==> config.mk <==
export PLATFORM = ihp-sg13g2
export DESIGN_NAME = branch_info_queue_flat
export DESIGN_NICKNAME = d
export VERILOG_FILES = /design/src/rtl/biq_pkg.sv /design/src/rtl/branch_info_queue_if.sv /design/src/rtl/biq_age_sel.sv /design/src/rtl/branch_info_queue.sv /design/src/flat_wrapper.sv
export SDC_FILE = /design/constraint.sdc
export NUM_CORES = 1
export LEC_CHECK = 0
export BUFFER_PORTS_ARGS = -buffer_cell sg13g2_buf_2
export CAP_MARGIN = 40
export CELL_PAD_IN_SITES_DETAIL_PLACEMENT = 0
export CELL_PAD_IN_SITES_GLOBAL_PLACEMENT = 2
export CORE_MARGIN = 20
export CORE_UTILIZATION = 30
export DETAILED_ROUTE_END_ITERATION = 7
export GPL_TIMING_DRIVEN = 0
export HOLD_SLACK_MARGIN = 0.06
export PLACE_DENSITY = 0.63
export SYNTH_ARGS = -nofsm -noshare
export SYNTH_HDL_FRONTEND = slang
export SYNTH_HIERARCHICAL = 1
export SYNTH_SLANG_ARGS = --single-unit
==> constraint.sdc <==
create_clock -name clk -period 4.25 [get_ports clk]
set_input_delay 0.2125 -clock clk [delete_from_list [all_inputs] [get_ports clk]]
set_output_delay 0.2125 -clock clk [all_outputs]
set_load 0.02 [all_outputs]
==> src/rtl/biq_pkg.sv <==
// biq_pkg: shared sizing, pointer/tag types and the queue entry record
package biq_pkg;
   localparam int DEPTH = 8;
   localparam int AW = 8;
   localparam int GHR_W = 5;
   localparam int TAG_W = 3;
   localparam int PW = TAG_W + 1;
   typedef logic [TAG_W-1:0] tag_t;
   typedef logic [PW-1:0] ptr_t;
   typedef struct packed {
      logic valid;
      logic resolved;
      logic pred;
      logic taken;
      logic [AW-1:0] pc;
      logic [AW-1:0] fallthru;
      logic [AW-1:0] target;
      logic [GHR_W-1:0] ghr;
   } entry_t;
   // distance from the oldest entry; modulo arithmetic makes wrap-around free
   function automatic tag_t age_of(input tag_t tag, input tag_t head);
      return tag - head;
   endfunction
endpackage

==> src/rtl/branch_info_queue_if.sv <==
// branch_info_queue_if: fetch allocation, execute resolution and BPU update/recovery bundle
interface branch_info_queue_if;
   import biq_pkg::*;
   logic alloc_valid1, alloc_valid2;
   logic [AW-1:0] alloc_pc1, alloc_pc2;
   logic [AW-1:0] alloc_fallthru1, alloc_fallthru2;
   logic [AW-1:0] alloc_target1, alloc_target2;
   logic alloc_pred1, alloc_pred2;
   logic [GHR_W-1:0] alloc_ghr;
   logic alloc_ready;
   logic [TAG_W-1:0] alloc_tag1, alloc_tag2;
   logic resolve_valid1, resolve_valid2;
   logic [TAG_W-1:0] resolve_tag1, resolve_tag2;
   logic resolve_taken1, resolve_taken2;
   logic update_signal1, update_signal2;
   logic actual_outcome1, actual_outcome2;
   logic [AW-1:0] branch_address_E1, branch_address_E2;
   logic [GHR_W-1:0] ghr_E1, ghr_E2;
   logic flush;
   logic [AW-1:0] redirect_pc;
   logic [GHR_W-1:0] restored_ghr;
   logic [TAG_W:0] count;
   modport master (
      output alloc_valid1, alloc_valid2, alloc_pc1, alloc_pc2, alloc_fallthru1, alloc_fallthru2,
             alloc_target1, alloc_target2, alloc_pred1, alloc_pred2, alloc_ghr,
             resolve_valid1, resolve_valid2, resolve_tag1, resolve_tag2, resolve_taken1, resolve_taken2,
      input  alloc_ready, alloc_tag1, alloc_tag2, update_signal1, update_signal2,
             actual_outcome1, actual_outcome2, branch_address_E1, branch_address_E2, ghr_E1, ghr_E2,
             flush, redirect_pc, restored_ghr, count
   );
   modport slave (
      input  alloc_valid1, alloc_valid2, alloc_pc1, alloc_pc2, alloc_fallthru1, alloc_fallthru2,
             alloc_target1, alloc_target2, alloc_pred1, alloc_pred2, alloc_ghr,
             resolve_valid1, resolve_valid2, resolve_tag1, resolve_tag2, resolve_taken1, resolve_taken2,
      output alloc_ready, alloc_tag1, alloc_tag2, update_signal1, update_signal2,
             actual_outcome1, actual_outcome2, branch_address_E1, branch_address_E2, ghr_E1, ghr_E2,
             flush, redirect_pc, restored_ghr, count
   );
endinterface

==> src/rtl/biq_age_sel.sv <==
// biq_age_sel: picks the older of two mispredict candidates relative to the queue head
module biq_age_sel
   import biq_pkg::*;
(
   input  tag_t head,
   input  logic v1,
   input  tag_t tag1,
   input  logic v2,
   input  tag_t tag2,
   output logic win_valid,
   output logic win_sel,
   output tag_t win_tag,
   output tag_t win_age
);
   tag_t age1, age2;
   always_comb begin
      age1 = age_of(tag1, head);
      age2 = age_of(tag2, head);
      win_valid = v1 || v2;
      win_sel = v2 && (!v1 || age2 < age1);
      win_tag = win_sel ? tag2 : tag1;
      win_age = win_sel ? age2 : age1;
   end
endmodule

==> src/rtl/branch_info_queue.sv <==
// branch_info_queue: tracks predicted branches from fetch to retirement,
// repairs fetch on mispredict and feeds retired outcomes back to the PHT
module branch_info_queue
   import biq_pkg::*;
(
   input logic clk,
   input logic rst,
   branch_info_queue_if.slave bus
);
   entry_t ent_q [DEPTH];
   entry_t ent_d [DEPTH];
   entry_t ew;
   ptr_t head_q, head_d, tail_q, tail_d, cnt;
   tag_t h, h1, tag1, tag2, rt1, rt2, win_tag, win_age;
   logic ready, ok1, ok2, mp1, mp2, mp, win_sel, taken_w, ret0, ret1;
   logic us1_q, us1_d, us2_q, us2_d, ao1_q, ao1_d, ao2_q, ao2_d, flush_q, flush_d;
   logic [AW-1:0] ba1_q, ba1_d, ba2_q, ba2_d, rpc_q, rpc_d;
   logic [GHR_W-1:0] ge1_q, ge1_d, ge2_q, ge2_d, rghr_q, rghr_d;
   always_comb begin
      h = head_q[TAG_W-1:0];
      h1 = h + tag_t'(1);
      cnt = tail_q - head_q;
      ready = cnt <= ptr_t'(DEPTH - 2);
      tag1 = tail_q[TAG_W-1:0];
      tag2 = tag1 + tag_t'(bus.alloc_valid1);
      rt1 = bus.resolve_tag1;
      rt2 = bus.resolve_tag2;
      ok1 = bus.resolve_valid1 && ent_q[rt1].valid && !ent_q[rt1].resolved;
      ok2 = bus.resolve_valid2 && ent_q[rt2].valid && !ent_q[rt2].resolved;
      mp1 = ok1 && (bus.resolve_taken1 != ent_q[rt1].pred);
      mp2 = ok2 && (bus.resolve_taken2 != ent_q[rt2].pred);
   end
   biq_age_sel u_age_sel (
      .head(h), .v1(mp1), .tag1(rt1), .v2(mp2), .tag2(rt2),
      .win_valid(mp), .win_sel(win_sel), .win_tag(win_tag), .win_age(win_age)
   );
   always_comb begin
      ent_d = ent_q;
      ew = ent_q[win_tag];
      taken_w = win_sel ? bus.resolve_taken2 : bus.resolve_taken1;
      ret0 = ent_q[h].valid && ent_q[h].resolved;
      ret1 = ret0 && ent_q[h1].valid && ent_q[h1].resolved;
      head_d = head_q + ptr_t'(ret0) + ptr_t'(ret1);
      tail_d = tail_q;
      if (ret0) ent_d[h].valid = 1'b0;
      if (ret1) ent_d[h1].valid = 1'b0;
      // a resolve younger than the winning mispredict belongs to a squashed path
      if (ok1 && !(mp && age_of(rt1, h) > win_age)) begin
         ent_d[rt1].resolved = 1'b1;
         ent_d[rt1].taken = bus.resolve_taken1;
      end
      if (ok2 && !(mp && age_of(rt2, h) > win_age)) begin
         ent_d[rt2].resolved = 1'b1;
         ent_d[rt2].taken = bus.resolve_taken2;
      end
      if (mp) begin
         tail_d = head_q + ptr_t'(win_age) + ptr_t'(1);
         for (int j = 0; j < DEPTH; j++)
            if (age_of(tag_t'(j), h) > win_age) ent_d[j].valid = 1'b0;
      end else if (ready) begin
         if (bus.alloc_valid1)
            ent_d[tag1] = '{1'b1, 1'b0, bus.alloc_pred1, 1'b0, bus.alloc_pc1,
                            bus.alloc_fallthru1, bus.alloc_target1, bus.alloc_ghr};
         if (bus.alloc_valid2)
            ent_d[tag2] = '{1'b1, 1'b0, bus.alloc_pred2, 1'b0, bus.alloc_pc2,
                            bus.alloc_fallthru2, bus.alloc_target2,
                            bus.alloc_valid1 ? {bus.alloc_ghr[GHR_W-2:0], bus.alloc_pred1} : bus.alloc_ghr};
         tail_d = tail_q + ptr_t'(bus.alloc_valid1) + ptr_t'(bus.alloc_valid2);
      end
      us1_d = ret0;
      us2_d = ret1;
      ao1_d = ret0 && ent_q[h].taken;
      ao2_d = ret1 && ent_q[h1].taken;
      ba1_d = ret0 ? ent_q[h].pc : '0;
      ba2_d = ret1 ? ent_q[h1].pc : '0;
      ge1_d = ret0 ? ent_q[h].ghr : '0;
      ge2_d = ret1 ? ent_q[h1].ghr : '0;
      flush_d = mp;
      rpc_d = mp ? (taken_w ? ew.target : ew.fallthru) : '0;
      rghr_d = mp ? {ew.ghr[GHR_W-2:0], taken_w} : '0;
   end
   always_ff @(posedge clk) begin
      if (!rst) begin
         for (int j = 0; j < DEPTH; j++) ent_q[j] <= '0;
         head_q <= '0;
         tail_q <= '0;
         {us1_q, us2_q, ao1_q, ao2_q, flush_q} <= '0;
         {ba1_q, ba2_q, rpc_q} <= '0;
         {ge1_q, ge2_q, rghr_q} <= '0;
      end else begin
         ent_q <= ent_d;
         head_q <= head_d;
         tail_q <= tail_d;
         {us1_q, us2_q, ao1_q, ao2_q, flush_q} <= {us1_d, us2_d, ao1_d, ao2_d, flush_d};
         {ba1_q, ba2_q, rpc_q} <= {ba1_d, ba2_d, rpc_d};
         {ge1_q, ge2_q, rghr_q} <= {ge1_d, ge2_d, rghr_d};
      end
   end
   assign bus.alloc_ready = ready;
   assign bus.alloc_tag1 = tag1;
   assign bus.alloc_tag2 = tag2;
   assign bus.count = cnt;
   assign bus.update_signal1 = us1_q;
   assign bus.update_signal2 = us2_q;
   assign bus.actual_outcome1 = ao1_q;
   assign bus.actual_outcome2 = ao2_q;
   assign bus.branch_address_E1 = ba1_q;
   assign bus.branch_address_E2 = ba2_q;
   assign bus.ghr_E1 = ge1_q;
   assign bus.ghr_E2 = ge2_q;
   assign bus.flush = flush_q;
   assign bus.redirect_pc = rpc_q;
   assign bus.restored_ghr = rghr_q;
endmodule

==> src/flat_wrapper.sv <==
// flat-port wrapper written by rule: the top's interface ports become plain ports
module branch_info_queue_flat import biq_pkg::*;
  (clk, rst, bus_alloc_valid1, bus_alloc_valid2, bus_alloc_pc1, bus_alloc_pc2, bus_alloc_fallthru1, bus_alloc_fallthru2, bus_alloc_target1, bus_alloc_target2, bus_alloc_pred1, bus_alloc_pred2, bus_alloc_ghr, bus_resolve_valid1, bus_resolve_valid2, bus_resolve_tag1, bus_resolve_tag2, bus_resolve_taken1, bus_resolve_taken2, bus_alloc_ready, bus_alloc_tag1, bus_alloc_tag2, bus_update_signal1, bus_update_signal2, bus_actual_outcome1, bus_actual_outcome2, bus_branch_address_E1, bus_branch_address_E2, bus_ghr_E1, bus_ghr_E2, bus_flush, bus_redirect_pc, bus_restored_ghr, bus_count);
  branch_info_queue_if bus_i ();
  input logic clk;
  input logic rst;
  input wire logic [$bits(bus_i.alloc_valid1)-1:0] bus_alloc_valid1;
  input wire logic [$bits(bus_i.alloc_valid2)-1:0] bus_alloc_valid2;
  input wire logic [$bits(bus_i.alloc_pc1)-1:0] bus_alloc_pc1;
  input wire logic [$bits(bus_i.alloc_pc2)-1:0] bus_alloc_pc2;
  input wire logic [$bits(bus_i.alloc_fallthru1)-1:0] bus_alloc_fallthru1;
  input wire logic [$bits(bus_i.alloc_fallthru2)-1:0] bus_alloc_fallthru2;
  input wire logic [$bits(bus_i.alloc_target1)-1:0] bus_alloc_target1;
  input wire logic [$bits(bus_i.alloc_target2)-1:0] bus_alloc_target2;
  input wire logic [$bits(bus_i.alloc_pred1)-1:0] bus_alloc_pred1;
  input wire logic [$bits(bus_i.alloc_pred2)-1:0] bus_alloc_pred2;
  input wire logic [$bits(bus_i.alloc_ghr)-1:0] bus_alloc_ghr;
  input wire logic [$bits(bus_i.resolve_valid1)-1:0] bus_resolve_valid1;
  input wire logic [$bits(bus_i.resolve_valid2)-1:0] bus_resolve_valid2;
  input wire logic [$bits(bus_i.resolve_tag1)-1:0] bus_resolve_tag1;
  input wire logic [$bits(bus_i.resolve_tag2)-1:0] bus_resolve_tag2;
  input wire logic [$bits(bus_i.resolve_taken1)-1:0] bus_resolve_taken1;
  input wire logic [$bits(bus_i.resolve_taken2)-1:0] bus_resolve_taken2;
  output wire logic [$bits(bus_i.alloc_ready)-1:0] bus_alloc_ready;
  output wire logic [$bits(bus_i.alloc_tag1)-1:0] bus_alloc_tag1;
  output wire logic [$bits(bus_i.alloc_tag2)-1:0] bus_alloc_tag2;
  output wire logic [$bits(bus_i.update_signal1)-1:0] bus_update_signal1;
  output wire logic [$bits(bus_i.update_signal2)-1:0] bus_update_signal2;
  output wire logic [$bits(bus_i.actual_outcome1)-1:0] bus_actual_outcome1;
  output wire logic [$bits(bus_i.actual_outcome2)-1:0] bus_actual_outcome2;
  output wire logic [$bits(bus_i.branch_address_E1)-1:0] bus_branch_address_E1;
  output wire logic [$bits(bus_i.branch_address_E2)-1:0] bus_branch_address_E2;
  output wire logic [$bits(bus_i.ghr_E1)-1:0] bus_ghr_E1;
  output wire logic [$bits(bus_i.ghr_E2)-1:0] bus_ghr_E2;
  output wire logic [$bits(bus_i.flush)-1:0] bus_flush;
  output wire logic [$bits(bus_i.redirect_pc)-1:0] bus_redirect_pc;
  output wire logic [$bits(bus_i.restored_ghr)-1:0] bus_restored_ghr;
  output wire logic [$bits(bus_i.count)-1:0] bus_count;
  assign bus_i.alloc_valid1 = bus_alloc_valid1;
  assign bus_i.alloc_valid2 = bus_alloc_valid2;
  assign bus_i.alloc_pc1 = bus_alloc_pc1;
  assign bus_i.alloc_pc2 = bus_alloc_pc2;
  assign bus_i.alloc_fallthru1 = bus_alloc_fallthru1;
  assign bus_i.alloc_fallthru2 = bus_alloc_fallthru2;
  assign bus_i.alloc_target1 = bus_alloc_target1;
  assign bus_i.alloc_target2 = bus_alloc_target2;
  assign bus_i.alloc_pred1 = bus_alloc_pred1;
  assign bus_i.alloc_pred2 = bus_alloc_pred2;
  assign bus_i.alloc_ghr = bus_alloc_ghr;
  assign bus_i.resolve_valid1 = bus_resolve_valid1;
  assign bus_i.resolve_valid2 = bus_resolve_valid2;
  assign bus_i.resolve_tag1 = bus_resolve_tag1;
  assign bus_i.resolve_tag2 = bus_resolve_tag2;
  assign bus_i.resolve_taken1 = bus_resolve_taken1;
  assign bus_i.resolve_taken2 = bus_resolve_taken2;
  assign bus_alloc_ready = bus_i.alloc_ready;
  assign bus_alloc_tag1 = bus_i.alloc_tag1;
  assign bus_alloc_tag2 = bus_i.alloc_tag2;
  assign bus_update_signal1 = bus_i.update_signal1;
  assign bus_update_signal2 = bus_i.update_signal2;
  assign bus_actual_outcome1 = bus_i.actual_outcome1;
  assign bus_actual_outcome2 = bus_i.actual_outcome2;
  assign bus_branch_address_E1 = bus_i.branch_address_E1;
  assign bus_branch_address_E2 = bus_i.branch_address_E2;
  assign bus_ghr_E1 = bus_i.ghr_E1;
  assign bus_ghr_E2 = bus_i.ghr_E2;
  assign bus_flush = bus_i.flush;
  assign bus_redirect_pc = bus_i.redirect_pc;
  assign bus_restored_ghr = bus_i.restored_ghr;
  assign bus_count = bus_i.count;
  branch_info_queue u_core (.clk(clk), .rst(rst), .bus(bus_i));
endmodule
* Word level (Yosys, flattened, before mapping)
Index checks and enable logic that the tools add are counted.
Cells by class: add/subtract/negate cells 19, $lt $le $gt $ge 25, equal/unequal tests 2, mux-type cells 79, bitwise gates (word level) 7, reduce and logical (&&, ||, !) cells 33
Operators with widths (count):
- $mux W264 | 9
- $bwmux W264 | 8
- $demux W33 S3 | 8
- $bmux W33 S3 | 5
- $mux W33 | 12
- $mux W32 | 10
- $mux W30 | 2
- $mux W21 | 2
- $gt A3 B3 Y1 | 10
- $ge A4 B4 Y1 const B | 7
- $not A3 Y4 | 7
- $lt A4 B1 Y1 const B | 6
- $logic_and A1 B1 Y1 | 22
- $mux W1 | 17
- $add A4 B1 Y4 | 4
- $sub A3 B3 Y3 const A | 4
- $mux W4 | 2
- $mux W8 | 1
- $mux W3 | 2
- $reduce_and A2 Y1 | 3
- $sub A1 B3 Y3 const A | 2
- $sub A2 B3 Y3 const A | 2
- $sub A3 B3 Y3 | 2
- $logic_not A1 Y1 | 5
- other kinds (11) | 13
Word-level totals: register bits 316, input port bits 69

* Logic depth before layout (Yosys ltp)
depth in word-level cells 27, gate-level depth with buffers 22, gate-level depth less buffers 16

* Hierarchy
Netlist, hierarchy kept.
Modules (own cells, without submodules):
- branch_info_queue | instances 1, cells an instance 2443, area each 37328.4 um^2, seq. area each 15480.5 um^2
- biq_age_sel | instances 1, cells an instance 51, area each 578.7 um^2, seq. area each 0.0 um^2

* Least setup slack after synthesis
Ideal clock, no wire load.
kind input port to flip-flop, start point input bus_resolve_tag1[1], end point register u_core.rghr_q[3], in the netlist u_core/bus.restored_ghr[3], library setup time 0.124 ns, data arrival time 2.521 ns, required time 4.126 ns, setup slack 1.604 ns, stages on the path 16, buffers on the path 5, cells stage by stage buf_8 mux2_1 a221oi_1 o21ai_1 nand3_1 buf_4 nor3_1 nand3_1 nand2_2 mux2_1 buf_1 buf_2 buf_1 mux4_1 nand2b_1 a21oi_1
Between the ends: cells in the longest elaborated chain, start to end 15
RTL lines:
- from (decl) | line flat_wrapper.sv:20 | input wire logic [$bits(bus_i.resolve_tag1)-1:0] bus_resolve_tag1;
- $not A3 Y4 (not written as such) (*) | line branch_info_queue.sv:28, branch_info_queue.sv:30
- $bmux W33 S3 (*) | line branch_info_queue.sv:28, branch_info_queue.sv:30
- $mux W33 (not written as such) (*) (2 in series) | line branch_info_queue.sv:28 | ok1 = bus.resolve_valid1 && ent_q[rt1].valid && !ent_q[rt1].resolved;
- $logic_and A1 B1 Y1 / $logic_not A1 Y1 (equally long branches) | line branch_info_queue.sv:28
- $logic_and A1 B1 Y1 | line branch_info_queue.sv:28
- $logic_and A1 B1 Y1 (*) | line branch_info_queue.sv:30 | mp1 = ok1 && (bus.resolve_taken1 != ent_q[rt1].pred);
- named net u_core.mp1 | line branch_info_queue.sv:15 | logic ready, ok1, ok2, mp1, mp2, mp, win_sel, taken_w, ret0, ret1;
- $logic_not A1 Y1 (*) | line biq_age_sel.sv:20 | win_sel = v2 && (!v1 || age2 < age1);
- $logic_or A1 B1 Y1 (*) | line biq_age_sel.sv:20
- $logic_and A1 B1 Y1 (*) | line biq_age_sel.sv:20
- $mux W3 (*) | line biq_age_sel.sv:21 | win_tag = win_sel ? tag2 : tag1;
- named net u_core.win_tag[0] | line branch_info_queue.sv:14 | tag_t h, h1, tag1, tag2, rt1, rt2, win_tag, win_age;
- $not A3 Y4 (not written as such) (*) | line branch_info_queue.sv:39 | ew = ent_q[win_tag];
- $bmux W33 S3 (*) | line branch_info_queue.sv:39
- $mux W21 (not written as such) (*) (2 in series) | line branch_info_queue.sv:39
- to (signal assigned) | line branch_info_queue.sv:96 | {ge1_q, ge2_q, rghr_q} <= {ge1_d, ge2_d, rghr_d};
- to (decl) | line branch_info_queue.sv:18 | logic [GHR_W-1:0] ge1_q, ge1_d, ge2_q, ge2_d, rghr_q, rghr_d;
The timed path passes the listed nets; every way through them passes the cells marked *. The select of a mux whose other input is x is not followed. A chain may end at the register's enable or synchronous reset.

* Worst setup path after layout
start point input bus_resolve_tag1[0], end point register u_core.rpc_q[2], in the netlist u_core/bus.redirect_pc[2]
Between the ends: cells in the longest elaborated chain, start to end 16
RTL lines:
- $not A3 Y4 (not written as such) (*) | line branch_info_queue.sv:28, branch_info_queue.sv:30
- $bmux W33 S3 (*) | line branch_info_queue.sv:28, branch_info_queue.sv:30
- $mux W33 (not written as such) (*) (2 in series) | line branch_info_queue.sv:28
- $logic_and A1 B1 Y1 / $logic_not A1 Y1 (equally long branches) | line branch_info_queue.sv:28
- $logic_and A1 B1 Y1 | line branch_info_queue.sv:28
- $logic_and A1 B1 Y1 (*) | line branch_info_queue.sv:30
- named net u_core.mp1 | line branch_info_queue.sv:15
- $logic_not A1 Y1 (*) | line biq_age_sel.sv:20
- $logic_or A1 B1 Y1 (*) | line biq_age_sel.sv:20
- $logic_and A1 B1 Y1 (*) | line biq_age_sel.sv:20
- $mux W3 (*) | line biq_age_sel.sv:21
- named net u_core.win_tag[1] | line branch_info_queue.sv:14
- $not A3 Y4 (not written as such) (*) | line branch_info_queue.sv:39
- $bmux W33 S3 (*) | line branch_info_queue.sv:39
- $mux W21 (not written as such) (*) (2 in series) | line branch_info_queue.sv:39
- $mux W8 (*) | line branch_info_queue.sv:79 | rpc_d = mp ? (taken_w ? ew.target : ew.fallthru) : '0;
- to (signal assigned) | line branch_info_queue.sv:95 | {ba1_q, ba2_q, rpc_q} <= {ba1_d, ba2_d, rpc_d};
- to (decl) | line branch_info_queue.sv:17 | logic [AW-1:0] ba1_q, ba1_d, ba2_q, ba2_d, rpc_q, rpc_d;
Marks and branches as above.

==> key figures <==
Status
  – Status: completed

Synth
  – Syn avg cell area: 15.2 µm²
  – Sequential-to-total area share from yosys stat: 0.408
  – Mapped Area: 37900 µm²
  – Ranking of synthesized cells by area: dfrbpq_1 41%, nor2_1 8.5%, mux4_1 8.4%
  – Most area-hungry cell type in the Yosys netlist: dfrbpq_1
  – Synth warn: 5
  – Cells after synthesis: 2494
  – Count of cell types in the netlist: 37
  – Area share of the largest cell type after synthesis: 0.408
  – Synthesized flop and latch total: 316

Power
  – Pwr/cell area: around 200 nW/µm²
  – Leakage: 5.19 µW
  – VDD IR max: 0.00492 V

Global route
  – Initial antenna violation count: 1
  – Total Routing Usage GR: 0.117
  – GR Overflow Total: 0
  – First-pass GRT wire length: 193000 µm
  – Vias in the first global route: 20100
  – Largest net degree at the start of global routing: 9

STA
  – Worst setup margin: 0.382 ns
  – Fin crit share: 0.910
  – Max-slew violation count: 0
  – Max-fanout violation count: 0
  – Hold WS: 0.236 ns
  – RSZ-0062 raised after global routing: no
  – Clock Skew: 0.0124 ns
  – Worst relative slew slack: 0.779
  – Actual slew at the worst max-slew pin: 0.553 ns
  – Fin crit period: slightly below 4 ns
  – Setup Viol. Count Final: 0
  – F_max: 259 MHz
  – Hold Fails Final Rpt: 0

Placement
  – HPWL after DPL: 113000 µm
  – Placed instance count: 3050
  – Placed instance area: 42100 µm²
  – Port bufs: 62
  – Setup WS pre-CTS: -0.748 ns
  – RD Place Congestion: 0.479

Min path
  – Hold WC Path Type: primary input to register
  – HP Start: bus_alloc_fallthru1[2]
  – Hold Path Sink: u_core/ent_q[246]$_SDFFE_PN0P_
  – Hold path cells: 3

Detailed routing
  – DRT Pass-1 Iters: 5
  – Metal2 wire length: slightly below 70000 µm
  – Routed length per instance: 45.8 µm
  – Via density: 6.54
  – DRC: 0
  – Metal4 wire length: approximately 7500 µm
  – DR WL Metal3: 64200 µm
  – Via count: about 20000
  – Routed Antenna Nets: 0
  – Final Routed Wirelength: 142000 µm
  – Starting DRT DRC Count: 1469

Setup path
  – FF-to-FF setup slack: 0.44 ns
  – R2R Path End: u_core/bus.redirect_pc[2]$_SDFF_PN0_
  – Worst Path Required: 4.41 ns
  – CP Capture Type: register
  – R2R Path Start: u_core/ent_q[263]$_SDFF_PN0_
  – R2R cell count: 19
  – Arr. time, crit path: 4.03 ns
  – CP startpoint kind: primary input
  – WS Path Type: primary input to register
  – CP max FO: 8

Floorplanning
  – # Taps: 0
  – Die width: 395 µm
  – Die H: 395 µm
  – Boundary pin count: 124
  – Initial Util: 0.304
  – Core Footprint: 125000 µm²
  – Row count: 93
  – Die ar.: 156000 µm²

Layout
  – Layout area overhead: 16.9%
  – Most common cell after layout, fill and taps aside: nor2_1
  – Sequential Area: 15500 µm²
  – Most frequent cells in the layout: 444 x nor2_1, 382 x buf_1, 339 x o21ai_1
  – Final Non-Filler Cells: 3101
  – Nets: 3170
  – Finished Cell Area: 44300 µm²
  – Multi-input logic area: about 19000 µm²
  – Fill cell total of the finished layout: 8239
  – Proportion of layout cells with a drive suffix above 1: 0.0777
  – Utilization after layout: 0.355

Clock tree
  – Post-CTS setup buffers: 0
  – Clock sink count: approximately 320
  – Clk buf depth: 3
  – Clk slew on worst S/H paths: roughly 0.030 ns
  – Clock root cell: buf_16
  – Clk Latency, worst-skew pair: 0.29 ns
  – H-tree depth: 3
  – CTS tree: built
  – TritonCTS buffer count: 49

Run
  – MaxCap Viol Count: 0
==> what timing repair did <==
item                       CTS  global route
hold buffers                 0             0
setup endpoints to repair    7             8
gates resized for setup      2             6
==> worst max-delay path, cell delays in order <==
cell and delay, ns:
buf_2 0.10, buf_4 0.11, buf_1 0.15, buf_1 0.16
buf_1 0.18, or2_1 0.14, nand3_1 0.09, buf_4 0.11
buf_1 0.16, nor3_2 0.21, nand3_1 0.22, nand2_2 0.16
mux2_1 0.15, buf_1 0.27, buf_4 0.29, buf_1 0.17
buf_2 0.26, buf_1 0.26, buf_2 0.28, mux4_1 0.22
and2_1 0.10
==> cell families after synthesis <==
group | share of synthesized area
and+or+nand+nor | 0.210
AOI/OAI and AO/OA | 0.161
buffers and inverters | 0.0886
DFF | 0.408
muxes | 0.119
xor gates and xnor gates | 0.0123
other | 0.000191
==> state kept, by name (all words and copies together), names as in the netlist, 4 cells and up <==
register / flops
u_core/ent_q: 264
u_core/bus.branch_address_E1: 8
u_core/bus.branch_address_E2: 8
u_core/bus.redirect_pc: 8
u_core/bus.ghr_E1: 5
u_core/bus.ghr_E2: 5
u_core/bus.restored_ghr: 5
u_core/head_q: 4
u_core/tail_q: 4
==> metrics by stage <==
stage	total power, µW	setup TNS, ns
final	9000	0
after global routing	9310	0
after CTS	9010	0
after detailed placement	6330	-4.83
after global placement	6220	0
after floorplan	5600	0
==> power breakdown <==
part | switching, µW | internal, µW | total, µW
Sequential | 120 | 4420 | 4540
Clock | 1000 | 1680 | 2690
Combinational | 1120 | 659 | 1780
Total | 2240 | 6760 | 9000
==> worst max path at each step <==
stage                                 startpoint                               endpoint  slack (ns)  depth (start not counted)
global route        u_core/ent_q[263]$_SDFF_PN0_   u_core/bus.redirect_pc[2]$_SDFF_PN0_        0.13                         19
floorplan                    bus_resolve_tag1[1]  u_core/bus.restored_ghr[3]$_SDFF_PN0_        1.60                         16
detailed placement           bus_resolve_tag1[0]   u_core/bus.redirect_pc[6]$_SDFF_PN0_       -0.75                         21
CTS                 u_core/ent_q[263]$_SDFF_PN0_   u_core/bus.redirect_pc[2]$_SDFF_PN0_       0.002                         19
global placement             bus_resolve_tag1[0]   u_core/bus.redirect_pc[6]$_SDFF_PN0_        0.24                         16
finish                       bus_resolve_tag1[0]   u_core/bus.redirect_pc[2]$_SDFF_PN0_        0.38                         21
==> cells in the mapped netlist, drive strengths merged <==
| master | n |
|---|---|
| inv | 70 |
| nand4 | 15 |
| mux2 | 73 |
| a21o | 16 |
| nand3b | 10 |
| o21ai | 339 |
| nor2 | 444 |
| nand3 | 28 |
| a22oi | 30 |
| nand2b | 60 |
| and3 | 4 |
| xnor2 | 23 |
| or4 | 6 |
| and2 | 112 |
| or2 | 35 |
| nor2b | 51 |
| or3 | 5 |
| xor2 | 9 |
| nor3 | 38 |
| nor4 | 20 |
| mux4 | 84 |
| dfrbpq | 316 |
| buf | 318 |
| tiehi | 1 |
| nand2 | 142 |
| a221oi | 49 |
| a21oi | 196 |
==> per-layer routing <==
layer / track usage / part of all wire / up-vias
Metal3: 0.192 / 0.45 / 795
Metal5: 0.00162 / 0.0045 / -
Metal4: 0.00832 / 0.053 / 21
Metal1: - / - / 9736
Metal2: 0.274 / 0.49 / 9737
==> area by class of cell <==
class,count,share of cell area
clock buffers,49,0.0502
plain buffers,318,0.0671
tie cells,316,0.0517
clock inverters,1,0.000246
diodes,1,0.000123
flip-flops and latches,316,0.349
inverters,70,0.00868
multi-input cells,1789,0.430
repair buffers,241,0.0424
No activity file was read; power rests on OpenSTA's default activity.
